The PDK used here is IHP SG13G2 with a modified .lib file: the timing, capacitance and power values were changed, while the .lef, .gds and wire RC files are unchanged. All results below are for the modified .lib, and differ from what the original PDK gives.

==> src/rtl/snes_vga_colour_latch_pkg.sv <==
// rtl/snes_vga_colour_latch_pkg.sv - shared types, button indices and default palette for the SNES colour latch
package snes_vga_pkg;

  localparam int SNES_COLOR_W = 4;
  localparam int SNES_N_BTN   = 6;

  // One palette entry, red in the most significant channel
  typedef struct packed {
    logic [SNES_COLOR_W-1:0] r;
    logic [SNES_COLOR_W-1:0] g;
    logic [SNES_COLOR_W-1:0] b;
  } rgb_t;

  localparam int BTN_SELECT = 0;
  localparam int BTN_START  = 1;
  localparam int BTN_A      = 2;
  localparam int BTN_B      = 3;
  localparam int BTN_X      = 4;
  localparam int BTN_Y      = 5;

  localparam rgb_t RGB_SELECT = rgb_t'(12'h000);
  localparam rgb_t RGB_START  = rgb_t'(12'hFFF);
  localparam rgb_t RGB_A      = rgb_t'(12'h0FF);
  localparam rgb_t RGB_B      = rgb_t'(12'h00F);
  localparam rgb_t RGB_X      = rgb_t'(12'h0F0);
  localparam rgb_t RGB_Y      = rgb_t'(12'hFF0);

  // Entry i sits at bits [i*12 +: 12], so Select occupies the least significant slot
  localparam logic [SNES_N_BTN*3*SNES_COLOR_W-1:0] DEFAULT_PALETTE =
    {RGB_Y, RGB_X, RGB_B, RGB_A, RGB_START, RGB_SELECT};

endpackage

==> src/rtl/snes_vga_colour_latch_btn_debounce.sv <==
// rtl/snes_vga_colour_latch_btn_debounce.sv - one button: 2-flop synchroniser, stability counter, debounced level
module snes_btn_debounce import snes_vga_pkg::*; #(
  parameter int DB_CYCLES = 500000
) (
  input  logic clk,
  input  logic rst_n,
  input  logic i_btn_n,
  output logic o_stable
);

  localparam int CNT_W = $clog2(DB_CYCLES);

  logic             r_s1;
  logic             r_s2;
  logic             r_stable;
  logic [CNT_W-1:0] r_cnt;

  // Bring the asynchronous active-low button into the clock domain as active-high
  always_ff @(posedge clk or negedge rst_n) begin
    if (!rst_n) begin
      r_s1 <= 1'b0;
      r_s2 <= 1'b0;
    end else begin
      r_s1 <= ~i_btn_n;
      r_s2 <= r_s1;
    end
  end

  // Accept a new level only after DB_CYCLES consecutive differing samples
  always_ff @(posedge clk or negedge rst_n) begin
    if (!rst_n) begin
      r_cnt    <= '0;
      r_stable <= 1'b0;
    end else if (r_s2 == r_stable) begin
      r_cnt <= '0;
    end else if (r_cnt == CNT_W'(DB_CYCLES - 1)) begin
      r_stable <= r_s2;
      r_cnt    <= '0;
    end else begin
      r_cnt <= r_cnt + 1'b1;
    end
  end

  assign o_stable = r_stable;

endmodule

==> src/rtl/snes_vga_colour_latch.sv <==
// rtl/snes_vga_colour_latch.sv - debounced SNES buttons to latched VGA colour; optional idle fade under SNES_COLOUR_FADE_EN
module snes_vga_colour_latch import snes_vga_pkg::*; #(
  parameter int N_BTN       = 6,
  parameter int COLOR_W     = 4,
  parameter int DB_CYCLES   = 500000,
  parameter logic [N_BTN*3*COLOR_W-1:0] PALETTE = DEFAULT_PALETTE,
  parameter int IDLE_CYCLES = 25000000,
  parameter int FADE_STEP   = 1000000
) (
  input  logic                     clk,
  input  logic                     rst_n,
  input  logic [N_BTN-1:0]         btn_n,
  output logic [COLOR_W-1:0]       red,
  output logic [COLOR_W-1:0]       green,
  output logic [COLOR_W-1:0]       blue,
  output logic [N_BTN-1:0]         btn_pressed,
  output logic [$clog2(N_BTN)-1:0] active_idx,
  output logic                     press_pulse
);

  localparam int IDX_W = $clog2(N_BTN);
  localparam int RGB_W = 3 * COLOR_W;

  logic [N_BTN-1:0] w_stable;
  logic             w_any;
  logic [IDX_W-1:0] w_winner;
  logic [RGB_W-1:0] w_rgb;

  logic [RGB_W-1:0] r_rgb;
  logic [IDX_W-1:0] r_idx;
  logic             r_pulse;

  for (genvar gi = 0; gi < N_BTN; gi++) begin : g_btn
    snes_btn_debounce #(
      .DB_CYCLES (DB_CYCLES)
    ) u_db (
      .clk      (clk),
      .rst_n    (rst_n),
      .i_btn_n  (btn_n[gi]),
      .o_stable (w_stable[gi])
    );
  end

  // Fixed-priority encoder: scanning downward leaves the lowest pressed index
  always_comb begin
    w_winner = '0;
    for (int i = N_BTN - 1; i >= 0; i--) begin
      if (w_stable[i]) w_winner = IDX_W'(i);
    end
  end

  assign w_any = |w_stable;
  assign w_rgb = PALETTE[w_winner*RGB_W +: RGB_W];

`ifdef SNES_COLOUR_FADE_EN
  localparam int IDLE_W = $clog2(IDLE_CYCLES + 1);
  localparam int PRE_W  = (FADE_STEP > 1) ? $clog2(FADE_STEP) : 1;

  logic [IDLE_W-1:0] r_idle;
  logic [PRE_W-1:0]  r_pre;
  logic              w_idle_sat;
  logic              w_fade_tick;
  logic [RGB_W-1:0]  w_faded;

  assign w_idle_sat  = (r_idle == IDLE_W'(IDLE_CYCLES));
  assign w_fade_tick = w_idle_sat && (r_pre == PRE_W'(FADE_STEP - 1));

  // Idle timer saturates, then the prescaler paces one-LSB fade steps; any press restarts both
  always_ff @(posedge clk or negedge rst_n) begin
    if (!rst_n) begin
      r_idle <= '0;
      r_pre  <= '0;
    end else if (w_any) begin
      r_idle <= '0;
      r_pre  <= '0;
    end else if (!w_idle_sat) begin
      r_idle <= r_idle + 1'b1;
    end else if (w_fade_tick) begin
      r_pre <= '0;
    end else begin
      r_pre <= r_pre + 1'b1;
    end
  end

  // Each channel drops by one but never below zero
  always_comb begin
    w_faded = r_rgb;
    for (int c = 0; c < 3; c++) begin
      if (r_rgb[c*COLOR_W +: COLOR_W] != '0)
        w_faded[c*COLOR_W +: COLOR_W] = r_rgb[c*COLOR_W +: COLOR_W] - 1'b1;
    end
  end
`else
  // Fade timing parameters are accepted for interface compatibility but unused in this build
  if (IDLE_CYCLES < 1 || FADE_STEP < 1) begin : g_fade_cfg_unused
  end
`endif

  // Latch the winning colour; strobe only when index or colour actually changes
  always_ff @(posedge clk or negedge rst_n) begin
    if (!rst_n) begin
      r_rgb   <= '0;
      r_idx   <= '0;
      r_pulse <= 1'b0;
    end else begin
      r_pulse <= 1'b0;
      if (w_any) begin
        r_rgb   <= w_rgb;
        r_idx   <= w_winner;
        r_pulse <= (w_winner != r_idx) || (w_rgb != r_rgb);
      end
`ifdef SNES_COLOUR_FADE_EN
      else if (w_fade_tick) begin
        r_rgb <= w_faded;
      end
`endif
    end
  end

  assign red         = r_rgb[3*COLOR_W-1 -: COLOR_W];
  assign green       = r_rgb[2*COLOR_W-1 -: COLOR_W];
  assign blue        = r_rgb[COLOR_W-1 -: COLOR_W];
  assign btn_pressed = w_stable;
  assign active_idx  = r_idx;
  assign press_pulse = r_pulse;

endmodule

==> config.mk <==
export PLATFORM = ihp-sg13g2
export DESIGN_NAME = snes_vga_colour_latch
export DESIGN_NICKNAME = d
export VERILOG_FILES = /design/src/rtl/snes_vga_colour_latch_pkg.sv /design/src/rtl/snes_vga_colour_latch_btn_debounce.sv /design/src/rtl/snes_vga_colour_latch.sv
export SDC_FILE = /design/constraint.sdc
export NUM_CORES = 1
export LEC_CHECK = 0
export ABC_CLOCK_PERIOD_IN_PS = 2200
export BUFFER_PORTS_ARGS = -buffer_cell sg13g2_buf_2
export CORE_MARGIN = 20
export CORE_UTILIZATION = 39
export DETAILED_ROUTE_END_ITERATION = 12
export LIB_FILES = /design/modified/sg13g2_stdcell_typ_1p20V_25C.lib
export PLACE_DENSITY_LB_ADDON = 0.2
export SETUP_SLACK_MARGIN = 0.2
export SYNTH_ARGS = -nofsm -noshare
export SYNTH_HDL_FRONTEND = slang
export SYNTH_HIERARCHICAL = 1
export SYNTH_SLANG_ARGS = --single-unit
==> constraint.sdc <==
create_clock -name clk -period 2.2 [get_ports clk]
set_input_delay 0.33 -clock clk [delete_from_list [all_inputs] [get_ports clk]]
set_output_delay 0.33 -clock clk [all_outputs]
set_load 0.02 [all_outputs]
==> ihp-sg13g2_excerpts/config.mk <==
# Excerpt of ihp-sg13g2/config.mk
# The design's config.mk overrides what is set with ?=.
export DONT_USE_CELLS += \
sg13g2_lgcp_1 \
sg13g2_sighold \
sg13g2_slgcp_1 \
sg13g2_dfrbp_2
export CORE_MARGIN ?= 17.5
export PLACE_DENSITY ?= 0.65
export MIN_ROUTING_LAYER    ?= Metal2
export MAX_ROUTING_LAYER    ?= Metal5
==> ihp-sg13g2_excerpts/tech.lef <==
# Excerpt of ihp-sg13g2/lef/sg13g2_tech.lef
LAYER Metal1
  TYPE ROUTING ;
  DIRECTION HORIZONTAL ;
  PITCH 0.42 ;
  WIDTH 0.16 ;
END Metal1
LAYER Metal2
  TYPE ROUTING ;
  DIRECTION VERTICAL ;
  PITCH 0.48 ;
  WIDTH 0.20 ;
END Metal2
LAYER Metal3
  TYPE ROUTING ;
  DIRECTION HORIZONTAL ;
  PITCH 0.42 ;
  WIDTH 0.20 ;
END Metal3
LAYER Metal4
  TYPE ROUTING ;
  DIRECTION VERTICAL ;
  PITCH 0.48 ;
  WIDTH 0.20 ;
END Metal4
LAYER Metal5
  TYPE ROUTING ;
  DIRECTION HORIZONTAL ;
  PITCH 0.42 ;
  WIDTH 0.20 ;
END Metal5
# Excerpt of ihp-sg13g2/lef/sg13g2_stdcell.lef
SITE CoreSite
  CLASS CORE ;
  SIZE 0.48 BY 3.78 ;
END CoreSite
==> ihp-sg13g2_excerpts/setRC.tcl <==
# Excerpt of ihp-sg13g2/setRC.tcl
# kohm/um and pF/um, for estimates until the routed wires are extracted.
set_layer_rc -layer Metal2 -resistance 2.53519E-03 -capacitance 1.69121E-04
set_layer_rc -layer Metal3 -resistance 1.54329E-03 -capacitance 1.82832E-04
set_layer_rc -layer Metal4 -resistance 6.31424E-04 -capacitance 1.66454E-04
set_layer_rc -layer Metal5 -resistance 6.84051E-04 -capacitance 8.57431E-05
set_wire_rc -signal -resistance 2.07259E-03 -capacitance 1.73072E-04
set_wire_rc -clock -resistance 2.48603E-03 -capacitance 1.44812E-04
==> ihp-sg13g2_excerpts/modified/cells.lib <==
/* Modified .lib (not the original IHP SG13G2 values) */
/* Excerpt of the modified library that the flow read. It holds, for a selection of cell families,
   the type with the most instances after synthesis of the first run. Some cells of the worst setup
   path after synthesis of the first run are included. Some of that path's arcs have their delay
   table, with only the index points near the path's slews and loads. Further tables are examples,
   with their first few index points only. Other cells, attributes and tables are omitted. */
/* /design/modified/sg13g2_stdcell_typ_1p20V_25C.lib (modified) */
library (sg13g2_stdcell_typ_1p20V_25C) {
  delay_model : table_lookup;
  capacitive_load_unit (1,pf);
  leakage_power_unit : "1pW";
  time_unit : "1ns";
  voltage_unit : "1V";
  nom_voltage : 1.2;
  power_lut_template (POWER_7x7ds1) {
    variable_1 : input_transition_time;
    variable_2 : total_output_net_capacitance;
  }
  lu_table_template (TIMING_DELAY_7x7ds1) {
    variable_1 : input_net_transition;
    variable_2 : total_output_net_capacitance;
  }
  power_lut_template (passive_POWER_7x1ds1) {
    variable_1 : input_transition_time;
  }
  cell (sg13g2_a21oi_1) {
    area : 9.072;
    cell_leakage_power : 67.5414;
    pin (Y) {
      direction : "output";
      function : "!((A1*A2)+B1)";
      timing () {
        related_pin : "A2";
        timing_sense : negative_unate;
        timing_type : combinational;
        cell_rise (TIMING_DELAY_7x7ds1) {
          index_1 ("0.0186, 0.0966, 0.174");
          index_2 ("0.001, 0.0234");
          values ( \
            "0.0549455, 0.186451", \
            "0.0831245, 0.219637", \
            "0.100136, 0.247476" \
          );
        }
      }
    }
    pin (A1) {
      direction : "input";
      capacitance : 0.00301392;
      rise_capacitance : 0.00298592;
      fall_capacitance : 0.00304192;
    }
    pin (A2) {
      direction : "input";
      capacitance : 0.00304949;
      rise_capacitance : 0.00309582;
      fall_capacitance : 0.00300316;
    }
    pin (B1) {
      direction : "input";
      capacitance : 0.00287829;
      rise_capacitance : 0.0029488;
      fall_capacitance : 0.00280779;
    }
  }
  cell (sg13g2_and4_1) {
    area : 14.5152;
    cell_leakage_power : 94.1836;
    pin (X) {
      direction : "output";
      function : "(A*B*C*D)";
      timing () {
        related_pin : "A";
        timing_sense : positive_unate;
        timing_type : combinational;
        cell_rise (TIMING_DELAY_7x7ds1) {
          index_1 ("0.0186, 0.0966, 0.174");
          index_2 ("0.001, 0.0234");
          values ( \
            "0.133126, 0.23008", \
            "0.168316, 0.266073", \
            "0.197057, 0.295887" \
          );
        }
      }
    }
    pin (A) {
      direction : "input";
      capacitance : 0.00227498;
      rise_capacitance : 0.00226214;
      fall_capacitance : 0.00228781;
    }
    pin (B) {
      direction : "input";
      capacitance : 0.00239596;
      rise_capacitance : 0.00242905;
      fall_capacitance : 0.00236286;
    }
    pin (C) {
      direction : "input";
      capacitance : 0.00239154;
      rise_capacitance : 0.00243357;
      fall_capacitance : 0.00234951;
    }
    pin (D) {
      direction : "input";
      capacitance : 0.00239918;
      rise_capacitance : 0.00245028;
      fall_capacitance : 0.00234808;
    }
  }
  cell (sg13g2_buf_1) {
    area : 7.2576;
    cell_leakage_power : 69.4997;
    pin (X) {
      direction : "output";
      function : "A";
    }
    pin (A) {
      direction : "input";
      capacitance : 0.00185598;
      rise_capacitance : 0.00188004;
      fall_capacitance : 0.00183192;
    }
  }
  cell (sg13g2_buf_2) {
    area : 9.072;
    pin (X) {
      direction : "output";
      function : "A";
      timing () {
        related_pin : "A";
        timing_sense : positive_unate;
        timing_type : combinational;
        cell_fall (TIMING_DELAY_7x7ds1) {
          index_1 ("0.0966, 0.174");
          index_2 ("0.001, 0.0468, 0.078");
          values ( \
            "0.159619, 0.262644, 0.32041", \
            "0.198738, 0.304887, 0.362904" \
          );
        }
      }
    }
    pin (A) {
      direction : "input";
      capacitance : 0.00214779;
      rise_capacitance : 0.00218366;
      fall_capacitance : 0.00211193;
    }
  }
  cell (sg13g2_dfrbpq_1) {
    area : 48.9888;
    cell_leakage_power : 362.466;
    pin (Q) {
      direction : "output";
      function : "IQ";
      timing () {
        related_pin : "CLK";
        timing_sense : non_unate;
        timing_type : rising_edge;
        cell_rise (TIMING_DELAY_7x7ds1) {
          index_1 ("0.0186, 0.0966");
          index_2 ("0.001, 0.0234");
          values ( \
            "0.178196, 0.252574", \
            "0.221027, 0.29606" \
          );
        }
      }
    }
    pin (CLK) {
      direction : "input";
      capacitance : 0.00279738;
      rise_capacitance : 0.00299904;
      fall_capacitance : 0.0025621;
      internal_power () {
        rise_power (passive_POWER_7x1ds1) {
          index_1 ("0.0186, 0.0966");
          values ( \
            "0.0164597, 0.0158841" \
          );
        }
      }
    }
    pin (D) {
      direction : "input";
      capacitance : 0.00143382;
      rise_capacitance : 0.00142363;
      fall_capacitance : 0.00144402;
    }
    pin (RESET_B) {
      direction : "input";
      capacitance : 0.00513753;
      rise_capacitance : 0.00514756;
      fall_capacitance : 0.00512916;
    }
    ff (IQ,IQN) {
      clear : "RESET_B'";
      clocked_on : "CLK";
      next_state : "D";
    }
  }
  cell (sg13g2_inv_1) {
    area : 5.4432;
    cell_leakage_power : 61.1131;
    pin (Y) {
      direction : "output";
      function : "!(A)";
      timing () {
        related_pin : "A";
        timing_sense : negative_unate;
        timing_type : combinational;
        cell_rise (TIMING_DELAY_7x7ds1) {
          index_1 ("0.0186, 0.0966, 0.174");
          index_2 ("0.001, 0.0234, 0.039");
          values ( \
            "0.0224155, 0.0925376, 0.139669", \
            "0.0434184, 0.138843, 0.187853", \
            "0.0539106, 0.175523, 0.230248" \
          );
        }
      }
    }
    pin (A) {
      direction : "input";
      capacitance : 0.00326889;
      rise_capacitance : 0.00332789;
      fall_capacitance : 0.00320991;
    }
  }
  cell (sg13g2_mux2_1) {
    area : 18.144;
    cell_leakage_power : 157.657;
    pin (X) {
      direction : "output";
      function : "(!S*A0)+(S*A1)";
      timing () {
        related_pin : "A0";
        timing_sense : positive_unate;
        timing_type : combinational;
        cell_rise (TIMING_DELAY_7x7ds1) {
          index_1 ("0.0186, 0.0966");
          index_2 ("0.001, 0.0234");
          values ( \
            "0.142305, 0.26951", \
            "0.206274, 0.334077" \
          );
        }
      }
    }
    pin (A0) {
      direction : "input";
      capacitance : 0.00272494;
      rise_capacitance : 0.00276655;
      fall_capacitance : 0.00268332;
    }
    pin (A1) {
      direction : "input";
      capacitance : 0.00282692;
      rise_capacitance : 0.00286836;
      fall_capacitance : 0.00278547;
    }
    pin (S) {
      direction : "input";
      capacitance : 0.0049493;
      rise_capacitance : 0.00499466;
      fall_capacitance : 0.00490395;
    }
  }
  cell (sg13g2_nand2_1) {
    area : 7.2576;
    cell_leakage_power : 64.9965;
    pin (Y) {
      direction : "output";
      function : "!(A*B)";
    }
    pin (A) {
      direction : "input";
      capacitance : 0.00268391;
      rise_capacitance : 0.00272271;
      fall_capacitance : 0.00264512;
    }
    pin (B) {
      direction : "input";
      capacitance : 0.00276965;
      rise_capacitance : 0.00287931;
      fall_capacitance : 0.00265999;
    }
  }
  cell (sg13g2_nand4_1) {
    area : 10.8864;
    pin (Y) {
      direction : "output";
      function : "!(A*B*C*D)";
      timing () {
        related_pin : "B";
        timing_sense : negative_unate;
        timing_type : combinational;
        cell_fall (TIMING_DELAY_7x7ds1) {
          index_1 ("0.0186, 0.0966");
          index_2 ("0.001, 0.0234");
          values ( \
            "0.104698, 0.366321", \
            "0.142744, 0.413401" \
          );
        }
      }
    }
    pin (A) {
      direction : "input";
      capacitance : 0.00267006;
      rise_capacitance : 0.0026993;
      fall_capacitance : 0.00264081;
    }
    pin (B) {
      direction : "input";
      capacitance : 0.00279962;
      rise_capacitance : 0.00288949;
      fall_capacitance : 0.00270973;
    }
    pin (C) {
      direction : "input";
      capacitance : 0.00281704;
      rise_capacitance : 0.00291873;
      fall_capacitance : 0.00271534;
    }
    pin (D) {
      direction : "input";
      capacitance : 0.00278939;
      rise_capacitance : 0.00290278;
      fall_capacitance : 0.002676;
    }
  }
  cell (sg13g2_nor2_1) {
    area : 7.2576;
    cell_leakage_power : 57.2172;
    pin (Y) {
      direction : "output";
      function : "!(A+B)";
      timing () {
        related_pin : "A";
        timing_sense : negative_unate;
        timing_type : combinational;
        cell_rise (TIMING_DELAY_7x7ds1) {
          index_1 ("0.0186, 0.0966, 0.174");
          index_2 ("0.001, 0.0234");
          values ( \
            "0.0474011, 0.195396", \
            "0.07414, 0.230565", \
            "0.0886688, 0.261251" \
          );
        }
      }
      internal_power () {
        related_pin : "B";
        rise_power (POWER_7x7ds1) {
          index_1 ("0.0186, 0.0966");
          index_2 ("0.001, 0.0234");
          values ( \
            "0.00214703, 0.00254861", \
            "0.00206685, 0.00230515" \
          );
        }
      }
    }
    pin (A) {
      direction : "input";
      capacitance : 0.00297987;
      rise_capacitance : 0.00295194;
      fall_capacitance : 0.0030078;
    }
    pin (B) {
      direction : "input";
      capacitance : 0.00286068;
      rise_capacitance : 0.00293291;
      fall_capacitance : 0.00278843;
    }
  }
  cell (sg13g2_o21ai_1) {
    area : 9.072;
    cell_leakage_power : 103.845;
    pin (Y) {
      direction : "output";
      function : "!((A1+A2)*B1)";
      timing () {
        related_pin : "A1";
        timing_sense : negative_unate;
        timing_type : combinational;
        cell_rise (TIMING_DELAY_7x7ds1) {
          index_1 ("0.0186, 0.0966");
          index_2 ("0.001, 0.0234, 0.039");
          values ( \
            "0.108952, 0.364512, 0.539504", \
            "0.155418, 0.417332, 0.592785" \
          );
        }
      }
    }
    pin (A1) {
      direction : "input";
      capacitance : 0.00279839;
      rise_capacitance : 0.00287527;
      fall_capacitance : 0.0027215;
    }
    pin (A2) {
      direction : "input";
      capacitance : 0.0027727;
      rise_capacitance : 0.00292786;
      fall_capacitance : 0.00261754;
    }
    pin (B1) {
      direction : "input";
      capacitance : 0.00266399;
      rise_capacitance : 0.00273868;
      fall_capacitance : 0.0025893;
    }
  }
  cell (sg13g2_or3_1) {
    area : 12.7008;
    pin (X) {
      direction : "output";
      function : "(A+B+C)";
      timing () {
        related_pin : "C";
        timing_sense : positive_unate;
        timing_type : combinational;
        cell_fall (TIMING_DELAY_7x7ds1) {
          index_1 ("0.0186, 0.0966, 0.174");
          index_2 ("0.001, 0.0234, 0.039");
          values ( \
            "0.186982, 0.311018, 0.374775", \
            "0.234566, 0.359682, 0.422936", \
            "0.272846, 0.400131, 0.464169" \
          );
        }
      }
    }
    pin (A) {
      direction : "input";
      capacitance : 0.00277583;
      rise_capacitance : 0.00278715;
      fall_capacitance : 0.00276452;
    }
    pin (B) {
      direction : "input";
      capacitance : 0.00270456;
      rise_capacitance : 0.00274389;
      fall_capacitance : 0.00266524;
    }
    pin (C) {
      direction : "input";
      capacitance : 0.0025713;
      rise_capacitance : 0.00267435;
      fall_capacitance : 0.00246825;
    }
  }
  cell (sg13g2_or4_1) {
    area : 14.5152;
    cell_leakage_power : 75.7065;
    pin (X) {
      direction : "output";
      function : "(A+B+C+D)";
      timing () {
        related_pin : "A";
        timing_sense : positive_unate;
        timing_type : combinational;
        cell_fall (TIMING_DELAY_7x7ds1) {
          index_1 ("0.0966, 0.174, 0.3294");
          index_2 ("0.001, 0.0234");
          values ( \
            "0.352767, 0.497097", \
            "0.384122, 0.529492", \
            "0.430896, 0.57984" \
          );
        }
      }
    }
    pin (A) {
      direction : "input";
      capacitance : 0.002769;
      rise_capacitance : 0.00278309;
      fall_capacitance : 0.00275491;
    }
    pin (B) {
      direction : "input";
      capacitance : 0.00267195;
      rise_capacitance : 0.00270951;
      fall_capacitance : 0.0026344;
    }
    pin (C) {
      direction : "input";
      capacitance : 0.0026369;
      rise_capacitance : 0.00269145;
      fall_capacitance : 0.00258236;
    }
    pin (D) {
      direction : "input";
      capacitance : 0.00254905;
      rise_capacitance : 0.00266063;
      fall_capacitance : 0.00243747;
    }
  }
  cell (sg13g2_xnor2_1) {
    area : 14.5152;
    cell_leakage_power : 227.877;
    pin (Y) {
      direction : "output";
      function : "!(A^B)";
      timing () {
        related_pin : "A";
        timing_sense : non_unate;
        timing_type : combinational;
        cell_rise (TIMING_DELAY_7x7ds1) {
          index_1 ("0.0186, 0.0966");
          index_2 ("0.001, 0.0234");
          values ( \
            "0.0614676, 0.210649", \
            "0.0925897, 0.246999" \
          );
        }
      }
      internal_power () {
        related_pin : "B";
        rise_power (POWER_7x7ds1) {
          index_1 ("0.0186, 0.0966");
          index_2 ("0.001, 0.0234, 0.039");
          values ( \
            "0.00930695, 0.00926827, 0.00905712", \
            "0.00891244, 0.00909689, 0.00905207" \
          );
        }
      }
    }
    pin (A) {
      direction : "input";
      capacitance : 0.00612775;
      rise_capacitance : 0.00616393;
      fall_capacitance : 0.00609157;
    }
    pin (B) {
      direction : "input";
      capacitance : 0.00554626;
      rise_capacitance : 0.00556947;
      fall_capacitance : 0.00552304;
    }
  }
}
The following results are with the modified .lib, not the original.
# --- Use of the excerpt's cells after synthesis of the first run ---
synth_cells_by_type:
  columns: ["cell", "count", "total_area_um2"]
  rows:
  - ["dfrbpq_1", 139, 6809.4]
  - ["nor2_1", 126, 914.5]
  - ["xnor2_1", 73, 1059.6]
  - ["nand2_1", 37, 268.5]
  - ["nand4_1", 36, 391.9]
  - ["inv_1", 32, 174.2]
  - ["buf_1", 27, 196.0]
  - ["o21ai_1", 23, 208.7]
  - ["a21oi_1", 19, 172.4]
  - ["mux2_1", 12, 217.7]
  - ["or4_1", 7, 101.6]
  - ["and4_1", 6, 87.1]
  - ["or3_1", 6, 76.2]
  - ["buf_2", 6, 54.4]
  - ["other types (18)", 158, 1805.3]
  - ["total", 707, 12537.4]

# --- Cell delays on the worst setup path before layout of the first run ---
# OpenSTA, ideal clock, no wires.
synth_path_start:
  kind: "reg2reg"
  launch_clk_at_ns: 0.0000
synth_arcs:
  columns: ["cell", "arc", "edges", "input_transition_ns", "fanout", "output_load_pF", "cell_delay_ns"]
  rows:
  - ["dfrbpq_1", "CLK -> Q", "rise -> rise", 0.0000, 5, 0.0167, 0.2199]
  - ["nand4_1", "B -> Y", "rise -> fall", 0.0881, 1, 0.0021, 0.1520]
  - ["buf_2", "A -> X", "fall -> fall", 0.1094, 10, 0.0322, 0.2367]
  - ["or4_1", "A -> X", "fall -> fall", 0.1028, 3, 0.0077, 0.3985]
  - ["or3_1", "C -> X", "fall -> fall", 0.1046, 1, 0.0030, 0.2497]
  - ["a21oi_1", "A2 -> Y", "fall -> rise", 0.0582, 1, 0.0014, 0.0718]
synth_capture:
  t_arrival_ns: 1.3286
  t_required_ns: 2.0546
  path_slack_ns: 0.7260

The following results are with the modified .lib, not the original.
==> impl_results.md, run 1 <==
- Status: finished with violations
- Failing checks: max-fanout violations
- CP arrival: 2270 ps
- Remaining antenna violation count: 0
- Pins over their slew limit: 0
- 1st-pass router iterations: 5
- Dpl hpwl: 14000 µm
- Share of layout cells above drive strength 1: 12.2%
- Yosys warning total: 9
- Nets: 821
- Aggregate global-route resource usage: 5.47%
- Post-synthesis cell count: 707
- Max Cap Violations: 0
- Vias per inst: 6.18
- Avg Cell Area, Syn: 17.7 µm²
- Clock Power Share: 46.4%
- Final period util: 82.2%
- Largest net degree at the start of global routing: 17
- Wire per inst: 23.3 µm
- Die Y: 219 µm
- H-tree lvl count: 5
- CP startpoint kind: register
- Synth Cell Area: 12500 µm²
- Internal: 0.00890 W
- TritonCTS buffer count: 49
- R2R Path Start: g_btn[1].u_db/r_cnt[1]
- Drt initial violations: 165
- Switching Power: 0.000925 W
- Number of global-route vias before repair: 5217
- CTS Hold Buffers Added: 6
- CTS tree: built
- R2R Setup Slk: 390 ps
- Starting Density: 40.3%
- Clock buffer depth: 3
- TAP cells: 0
- Final WL: 19200 µm
- Vias: 5077
- Crit path from: g_btn[1].u_db/r_cnt[1]
- PostCTS Resize Cnt: 0
- Worst hold margin: 83.0 ps
- Worst Hold Class: in2async
- Total negative slack: 0 ps
- Yosys reg bits: 139
- First-pass GRT wire length: 31700 µm
- Setup Buffers After CTS: 0
- Final Hold Fails: 0
- Post-synthesis sequential area ratio: 54.3%
- Die span in x: 219 µm
- Period minus WS final: 1810 ps
- Sw Ratio: 9.41%
- Synth top cells by count: dfrbpq_1 (139), nor2_1 (126), xnor2_1 (73)
- Slew headroom: 74.0%
- Combinational power share: 1.2%
- Worst Setup Path Type: reg2reg
- CP Max Fanout: 7
- CTS sink cnt: 139
- Count leader, synth: dfrbpq_1
- Leak: 635 nW
- DRC errors left: 0
- Reg2reg end: g_btn[1].u_db/r_cnt[18]
- Area of the core: 31100 µm²
- Io pins: 30
- Worst Skew: 11.1 ps
- Endpoint type of the worst setup path: register
- Later-pin clock latency in the skew report: 620 ps
- Synth Flop Type: dfrbpq_1
- Total die area: 48100 µm²
- Max Freq: 553 MHz
- Worst-margin pin slew: 652 ps
- R2R depth: 5
- Cell taking the most area after synthesis: dfrbpq_1
- Total gr overflow: 0
- Post-synthesis cell type count: 32
- Yosys top cell area share: 54.3%
- Crit path required time: 2660 ps
- Max-fanout violation count: 1
- Reg clk slew, reported paths: 40 ps
- Core Rows: 46
- Top post-synthesis cells by area: dfrbpq_1 (54%), xnor2_1 (8.5%), nor2_1 (7.3%), nand4_1 (3.1%), xor2_1 (2.9%)
- Area growth syn-to-layout: 17.0%
- Initial antenna violation count: 0
- Maximum VDD drop: 10.1 mV
- Sequential power share: 52.4%
- Placer Congestion: 0.481
- PortBufs: 29
- Antenna cell count: 0
- CTS root buffer: buf_8
- P per Cell Area: 670 nW/µm²
- Syn_nets: 715
- Unrepaired setup endpoints after global routing: no
- Setup violations, final: 0
[routing by layer]
metal / vias to the layer above / GRT usage, % / wire length (µm)
Metal1: 2741 / - / -
Metal2: 2281 / 13.9 / 10700
Metal3: 55 / 8.60 / 8220
Metal4: 0 / 0 / 225
Metal5: - / 0 / 0
[power by group through the flow]
stage / logic (W) / clock network [W] / registers, W
finish: 0.000119 / 0.00456 / 0.00515
global placement: 0.000107 / 0 / 0.00521
detailed placement: 0.000110 / 0 / 0.00521
floorplan: 0.0000461 / 0 / 0.00521
global route: 0.000133 / 0.00473 / 0.00515
CTS: 0.000122 / 0.00460 / 0.00515
[final cells by class]
| cell class | count | area (µm²) |
|---|---|---|
| clock buffers | 60 | 1660 |
| fillers | 1782 | 16500 |
| inverters | 34 | 189 |
| multi-input cells | 499 | 5240 |
| flip-flops and latches | 139 | 6810 |
| repair buffers | 90 | 762 |
[metrics by stage]
stage | utilization, % | instance area (µm²) | total power (W) | setup WS [ps] | instances
after floorplan | - | 12500 | 0.00526 | 726 | 707
after global placement | 41.5 | 12900 | 0.00532 | 474 | 756
after detailed placement | 41.5 | 12900 | 0.00532 | 433 | 756
after CTS | 47.1 | 14700 | 0.00987 | 403 | 822
after global routing | 47.1 | 14700 | 0.0100 | 204 | 822
final | 47.1 | 14700 | 0.00982 | 391 | 822
[how the worst max path moves through the flow]
stage	endpoint	slack, ps
global placement	g_btn[2].u_db/r_cnt[18]	470
detailed placement	g_btn[1].u_db/r_cnt[18]	430
finish	g_btn[1].u_db/r_cnt[18]	390
CTS	g_btn[1].u_db/r_cnt[18]	400
floorplan	g_btn[0].u_db/r_cnt[17]	730
global route	g_btn[0].u_db/r_cnt[18]	200
[sequential cells by signal (all words and copies together) (netlist names)]
register	cells
g_btn.u_db/r_cnt	114
g_btn.u_db/r_s1	6
g_btn.u_db/r_s2	6
g_btn.u_db/o_stable	6
r_rgb	3
active_idx	3
press_pulse	1
[cell families (layout without fill, tap and decap cells)]
family | count (synthesis) | count (layout) | share of synthesized area [%]
compound gates | 48 | 48 | 3.63
buf+inv | 69 | 184 | 3.88
simple gates | 341 | 341 | 25.1
flops | 139 | 139 | 54.3
xor+xnor | 98 | 98 | 11.3
mux | 12 | 12 | 1.74
[cells in the final DEF, fill, tap and decap left out, drive strengths merged]
| cell | netlist | final |
|---|---|---|
| a221oi | 1 | 1 |
| nor3 | 21 | 21 |
| nand3b | 8 | 8 |
| nand2b | 1 | 1 |
| or2 | 3 | 3 |
| inv | 34 | 34 |
| buf | 35 | 144 |
| nor4 | 36 | 36 |
| or3 | 6 | 6 |
| nand4 | 36 | 36 |
| a22oi | 2 | 2 |
| and3 | 6 | 6 |
| and2 | 2 | 2 |
| nand2 | 37 | 37 |
| a21oi | 19 | 19 |
| xor2 | 25 | 25 |
| mux2 | 12 | 12 |
| nand3 | 25 | 25 |
| nor2 | 126 | 126 |
| o21ai | 23 | 23 |
| and4 | 6 | 6 |
| xnor2 | 73 | 73 |
| a21o | 3 | 3 |
| dlygate4sd3 | 0 | 6 |
| or4 | 7 | 7 |
| nor2b | 21 | 21 |
| dfrbpq | 139 | 139 |
[worst max-delay path: stages, from the launching register on]
cell	delay, ps
dfrbpq_1	260
nand4_1	400
buf_1	360
nor4_1	310
nand3b_1	210
a21oi_1	90
(Power assumes the default switching activity.)
==> run 2, diff against run 1 <==
--- a/config.mk
+++ b/config.mk
@@ -5,7 +5,7 @@
 export SDC_FILE = /design/constraint.sdc
 export NUM_CORES = 1
 export LEC_CHECK = 0
-export ABC_CLOCK_PERIOD_IN_PS = 2200
+export ABC_CLOCK_PERIOD_IN_PS = 1750
 export BUFFER_PORTS_ARGS = -buffer_cell sg13g2_buf_2
 export CORE_MARGIN = 20
 export CORE_UTILIZATION = 39
==> constraint.sdc (replaced) <==
create_clock -name clk -period 1.75 [get_ports clk]
set_input_delay 0.2625 -clock clk [delete_from_list [all_inputs] [get_ports clk]]
set_output_delay 0.2625 -clock clk [all_outputs]
set_load 0.02 [all_outputs]
The following results are with the modified .lib, not the original.
==> impl_results.md, run 2 (synthesized netlist as in run 1, its figures left out) <==
- Status: finished with violations
- Failing checks: max-fanout violations
- Aggregate global-route resource usage: 5.69% (+0.22 points)
- Drt initial violations: 288 (+75%)
- Endpoint type of the worst setup path: register
- Combinational power share: 1.5% (+0.3 points)
- Worst Hold Class: in2async
- Number of global-route vias before repair: 5490 (+5.2%)
- Crit path max-delay cell type: or4_1
- CP startpoint kind: register
- Area of the core: 31100 µm² (unchanged)
- Area growth syn-to-layout: 27.4%
- Die span in x: 219 µm (unchanged)
- Cell Count Post-Placement: 793 (+4.9%)
- PortBufs: 29 (unchanged)
- 1st-pass router iterations: 5 (unchanged)
- Total die area: 48100 µm² (unchanged)
- Clock Power Share: 46.3% (about the same)
- Max reg flops: 114 (unchanged)
- Max Cap Violations: 0 (unchanged)
- CTS root buffer: buf_8
- Setup violations, final: 0 (unchanged)
- Max-fanout violation count: 1 (unchanged)
- Period minus WS final: 1630 ps (-183 ps)
- P per Cell Area: 777 nW/µm² (+16%)
- Antenna cell count: 0 (unchanged)
- Vias: 5584 (+10%)
- Metal3 wire len: 8720 µm (+6.0%)
- Wire length on Metal2: 12000 µm (+12%)
- First-pass GRT wire length: 32900 µm (+3.9%)
- Initial antenna violation count: 0 (unchanged)
- Worst Skew: 16.5 ps (+5.44 ps)
- Core Rows: 46 (unchanged)
- Sw Ratio: 9.52% (+0.10 points)
- Slew headroom: 85.4% (+11 points)
- Crit path from: g_btn[3].u_db/r_cnt[11]
- CP Cell Sequence: nand4_1 -> or4_1 -> or3_1 -> a21oi_1
- Crit path required time: 2220 ps (-440 ps)
- Starting Density: 40.3% (unchanged)
- Metal4 WL: 476 µm (+110%)
- Nets: 932 (+14%)
- DRC errors left: 0 (unchanged)
- TAP cells: 0 (unchanged)
- Seq. cell area: 6890 µm² (+1.1%)
- Grt Metal2 use: 14.1% (+0.28 points)
- Clock buffer depth: 3 (unchanged)
- Commonest non-fill, non-tap cell in the layout: buf_1
- Total negative slack: 0 ps (unchanged)
- Metal3 Use GR: 9.06% (+0.46 points)
- TritonCTS buffer count: 49 (unchanged)
- Largest delay share family, worst path: simple AND/OR/NAND/NOR gates
- Fill count: 1736 (-2.6%)
- Final Hold Fails: 0 (unchanged)
- Leak: 600 nW (-5.5%)
- Sequential power share: 52.2% (-0.2 points)
- Final setup margin: 125 ps (-267 ps)
- Worst Setup Path Type: reg2reg
- Switching Power: 0.00118 W (+28%)
- Final Instance Count excl. Fillers: 933 (+14%)
- Dpl hpwl: 14100 µm (+0.82%)
- CP arrival: 2090 ps (-180 ps)
- Vias per inst: 5.98 (-3.1%)
- Unrepaired setup endpoints after global routing: yes
- Max Freq: 615 MHz (+11%)
- Pins over their slew limit: 0 (unchanged)
- Final period util: 92.9% (+11 points)
- Peak per-stage delay on the critical path: 470 ps (+70 ps)
- Maximum VDD drop: 12.4 mV (+22%)
- Most frequent cells in the layout: buf_1 (131), nor2_1 (124), dfrbpq_1 (96)
- Final WL: 21200 µm (+11%)
- Buffers & Inverters on Critical Path: 0 (-1)
- Io pins: 30 (unchanged)
- Reg clk slew, reported paths: 40 ps (about the same)
- Largest net degree at the start of global routing: 17 (unchanged)
- Place WS: 41.9 ps (-392 ps)
- Metal4 Usage GRT: 0.110% (+0.11 points)
- CP Max Fanout: 5 (-2)
- Worst-margin pin slew: 365 ps (-287 ps)
- Die Y: 219 µm (unchanged)
- H-tree lvl count: 5 (unchanged)
- CTS tree: built
- Internal: 0.0112 W (+26%)
- Remaining antenna violation count: 0 (unchanged)
- Footprint of the multi-input gates: 5440 µm² (+3.8%)
- Total gr overflow: 0 (unchanged)
- Share of layout cells above drive strength 1: 21.5% (+9.4 points)
- Wire per inst: 22.8 µm (-2.4%)
- Layer with the highest usage: Metal2
- CTS sink cnt: 139 (unchanged)
- Placer Congestion: 0.480 (-0.17%)
- Later-pin clock latency in the skew report: 620 ps (about the same)
- Most flop-heavy register: g_btn.u_db/r_cnt
- R2R Path Start: g_btn[3].u_db/r_cnt[11]
==> run 2: cell types whose count changed in the layout (fill, tap and decap cells not counted), sizes merged <==
cell	delta
buf	+111
==> run 2: routing by layer <==
metal | up-vias | part of all wire [%]
Metal4 | 2 | 2.2
Metal2 | 2506 | 57
Metal5 | - | 0.14
Metal3 | 111 | 41
Metal1 | 2965 | -
==> run 2: area by class of cell <==
type | count | share of cell area [%]
clock buffers | 60 | 10.4
inverters | 34 | 1.18
multi-input cells | 499 | 34.1
flip-flops and latches | 139 | 43.1
repair buffers | 201 | 11.2
==> run 2: final timing paths <==
check	end	slack, ps	depth (start not counted)
setup reg to reg	g_btn[3].u_db/r_cnt[17]	120	4
min in group clk	g_btn[4].u_db/r_s2	220	0
max in group asynchronous	g_btn[0].u_db/r_cnt[12]	840	3
setup / recovery	g_btn[3].u_db/r_cnt[17]	120	4
hold reg to reg	g_btn[4].u_db/r_s2	220	0
hold / removal	g_btn[5].u_db/r_cnt[2]	40	1
==> run 2: timing repair <==
action                                  CTS  global route
gates resized for setup                  19            81
setup buffers                            25            49
pin swaps                                16            59
endpoints found under the hold margin     6             0
hold buffers                              6             0
endpoints found under the setup margin   37            74
==> run 2: power groups by stage <==
stage | sequential, W | combinational (W) | clock (W)
floorplan | 0.00655 | 0.0000579 | 0
global placement | 0.00654 | 0.000157 | 0
detailed placement | 0.00655 | 0.000160 | 0
CTS | 0.00646 | 0.000178 | 0.00581
global route | 0.00647 | 0.000202 | 0.00598
finish | 0.00647 | 0.000182 | 0.00574
==> run 2: worst reg2reg max path: stages, from the launching register on <==
cell      delay (ps)
dfrbpq_1         280
nand4_1          370
or4_1            470
or3_1            290
a21oi_1           80
==> run 2: stage by stage <==
| stage | hold WS (ps) | utilization, % | cell area [µm²] | total power (W) |
|---|---|---|---|---|
| after global placement | 211 | 42.4 | 13200 | 0.00670 |
| after floorplan | 210 | - | 12500 | 0.00661 |
| after global routing | 33.0 | 51.3 | 16000 | 0.0127 |
| final | 39.8 | 51.3 | 16000 | 0.0124 |
| after CTS | 56.8 | 49.0 | 15200 | 0.0124 |
| after detailed placement | 215 | 42.4 | 13200 | 0.00671 |
==> run 3, diff against run 2 <==
--- a/config.mk
+++ b/config.mk
@@ -5,8 +5,10 @@
 export SDC_FILE = /design/constraint.sdc
 export NUM_CORES = 1
 export LEC_CHECK = 0
+export ABC_AREA = 1
 export ABC_CLOCK_PERIOD_IN_PS = 1750
 export BUFFER_PORTS_ARGS = -buffer_cell sg13g2_buf_2
+export CORE_ASPECT_RATIO = 2
 export CORE_MARGIN = 20
 export CORE_UTILIZATION = 39
 export DETAILED_ROUTE_END_ITERATION = 12
The following results are with the modified .lib, not the original.
==> impl_results.md, run 3 <==
- Worst Hold Class: reg2reg
- Status: finished with violations
- Max reg flops: 114 (unchanged)
- Worst-margin pin slew: 486 ps (+121 ps)
- Total die area: 47600 µm² (-1.1%)
- Wire per inst: 21.2 µm (-6.9%)
- Crit path required time: 2220 ps (about the same)
- Post-synthesis sequential area ratio: 56.3% (+2.0 points)
- Share of layout cells above drive strength 1: 32.5% (+11 points)
- CP Max Fanout: 3 (-2)
- Placed Area: 13100 µm² (-0.74%)
- CTS sink cnt: 139 (unchanged)
- Total gr overflow: 0 (unchanged)
- Finished Cell Area: 16600 µm² (+3.9%)
- Pins over their slew limit: 0 (unchanged)
- Leak: 561 nW (-6.6%)
- Final core utilization: 54.3% (+3.0 points)
- Metal4 WL: 861 µm (+81%)
- Most frequent cells in the layout: buf_1 (196), dfrbpq_1 (132), inv_1 (129)
- P per Cell Area: 747 nW/µm² (-3.8%)
- Yosys reg bits: 139 (unchanged)
- Post-synthesis cell type count: 21 (-34%)
- Drt initial violations: 327 (+14%)
- Syn_nets: 767 (+7.3%)
- Unrepaired setup endpoints after global routing: yes
- TritonCTS buffer count: 49 (unchanged)
- Vias per inst: 5.57 (-6.9%)
- Placer Congestion: 0.514 (+7.0%)
- Yosys warning total: 9 (unchanged)
- Max Cap Violations: 0 (unchanged)
- Period minus WS final: 2020 ps (+390 ps)
- Yosys top cell area share: 56.3% (+2.0 points)
- Number of global-route vias before repair: 5849 (+6.5%)
- 1st-pass router iterations: 5 (unchanged)
- Commonest non-fill, non-tap cell in the layout: buf_1
- Reg clk slew, reported paths: 40 ps (about the same)
- Endpoint type of the worst setup path: register
- Synth top cells by count: inv_1 (145), dfrbpq_1 (139), nor2_1 (131)
- Final setup margin: -265 ps (-390 ps)
- Clock buffer depth: 3 (unchanged)
- Wire length on Metal2: 14200 µm (+18%)
- Worst Skew: 14.8 ps (-1.78 ps)
- Most flop-heavy register: g_btn.u_db/r_cnt
- Io pins: 30 (unchanged)
- Die Y: 289 µm (+32%)
- Later-pin clock latency in the skew report: 610 ps (about the same)
- Starting Density: 39.6% (-0.65 points)
- H-tree lvl count: 5 (unchanged)
- Worst Setup Path Type: reg2reg
- Final Hold Fails: 0 (unchanged)
- Nets: 1077 (+16%)
- Area growth syn-to-layout: 37.1%
- Max Freq: 496 MHz (-19%)
- DR top layer: Metal4
- Worst min-delay path startpoint: g_btn[5].u_db/r_s1
- Setup violations, final: 59 (+59)
- Die span in x: 165 µm (-25%)
- Max-fanout violation count: 1 (unchanged)
- Vias: 6006 (+7.6%)
- Crit path max-delay cell type: dfrbpq_2
- Aggregate global-route resource usage: 6.50% (+0.81 points)
- Core Rows: 65 (+41%)
- Largest net degree at the start of global routing: 17 (unchanged)
- Power Total: 0.0124 W (about the same)
- Final period util: 115% (+22 points)
- Slew headroom: 80.6% (-4.8 points)
- Peak per-stage delay on the critical path: 220 ps (-250 ps)
- Antenna cell count: 0 (unchanged)
- DRC errors left: 0 (unchanged)
- Initial antenna violation count: 0 (unchanged)
- Failing checks: max-fanout violations, negative setup slack
- CTS tree: built
- Count leader, synth: inv_1
- Top post-synthesis cells by area: dfrbpq_1 (56%), nor3_1 (9.1%), nor2_1 (7.9%), inv_1 (6.5%), nor3_2 (3.2%)
- R2R Path Start: g_btn[4].u_db/r_cnt[0]
- TAP cells: 0 (unchanged)
- First-pass GRT wire length: 36400 µm (+11%)
- Worst path most repeated cell: nor3_2
- Cell taking the most area after synthesis: dfrbpq_1
- Post-synthesis cell count: 759 (+7.4%)
- Crit path from: g_btn[4].u_db/r_cnt[0]
- Synth Cell Area: 12100 µm² (-3.5%)
- Area of the core: 30500 µm² (-1.9%)
- Final WL: 22800 µm (+7.5%)
- Dpl hpwl: 15000 µm (+6.3%)
- Remaining antenna violation count: 0 (unchanged)
- Maximum VDD drop: 13.8 mV (+12%)
- R2R Setup Slk: -270 ps (-390 ps)
- Total negative slack: -7040 ps (-7040 ps)
- CP arrival: 2490 ps (+400 ps)
- CTS root buffer: buf_8
- Avg Cell Area, Syn: 15.9 µm² (-10%)
- Synth Flop Type: dfrbpq_1
- CP Cell Sequence: nand2_2 -> buf_1 -> nor3_2 -> nand3_1 -> nor3_2 -> nand3_1 -> nor3_2 -> nand3_1 -> nor3_2 -> buf_1 -> a21oi_2
- PortBufs: 29 (unchanged)
- CP startpoint kind: register
- Metal3 wire len: 7800 µm (-11%)
==> run 3: critical path, delay by kind of cell, from the launching register on <==
kind | cells | cell delay [ps]
compound gates | 1 | 80
flops | 1 | 220
simple gates | 8 | 1230
buf+inv | 2 | 360
==> run 3: metal layers <==
metal	up-vias	track usage, %
Metal5	-	0
Metal1	3216	-
Metal4	0	0.00924
Metal2	2647	18.9
Metal3	143	8.12
==> run 3: cell families after synthesis <==
family | Yosys count | synth area share [%]
AND/OR/NAND/NOR | 404 | 31.6
flip-flops | 139 | 56.3
buffers and inverters | 167 | 7.84
XOR/XNOR | 8 | 0.960
AO/OA/AOI/OAI | 41 | 3.36
==> run 3: power breakdown <==
group | total (W) | switching (W) | internal [W]
registers | 0.00645 | 0.0000137 | 0.00643
clock network | 0.00576 | 0.00108 | 0.00468
logic | 0.000197 | 0.000111 | 0.0000859
total | 0.0124 | 0.00120 | 0.0112
==> run 3: worst paths after layout <==
check | end | cells after the start
worst max-delay path | g_btn[4].u_db/r_cnt[17] | 11
worst min-delay path | g_btn[5].u_db/r_s2 | 0
worst max register to register | g_btn[4].u_db/r_cnt[17] | 11
worst min register to register | g_btn[5].u_db/r_s2 | 0
max in group asynchronous | g_btn[1].u_db/r_cnt[8] | 3
min in group asynchronous | g_btn[2].u_db/r_cnt[16] | 2
==> run 3: metrics by stage <==
stage                     setup slack, ps  instances  hold slack, ps
final                                -265       1078             225
after global routing                 -447       1078             233
after CTS                            -190       1066             227
after detailed placement             -216        884             213
after global placement               -129        884             212
after floorplan                     -59.7        759             210
==> run 3: what timing repair did <==
action / 4_1_cts / 5_1_grt
endpoints found under the hold margin: 6 / 0
endpoints found under the setup margin: 50 / 81
setup buffers: 116 / 12
pin swaps: 58 / 72
gates resized for setup: 64 / 108
hold buffers: 6 / 0
==> run 3: cell type report <==
type | count | area, µm²
fill | 1676 | 13900
sequential | 139 | 6820
multi-input combinational | 453 | 5030
timing repair buffer | 274 | 2200
clock buffer | 60 | 1660
inverter | 152 | 873
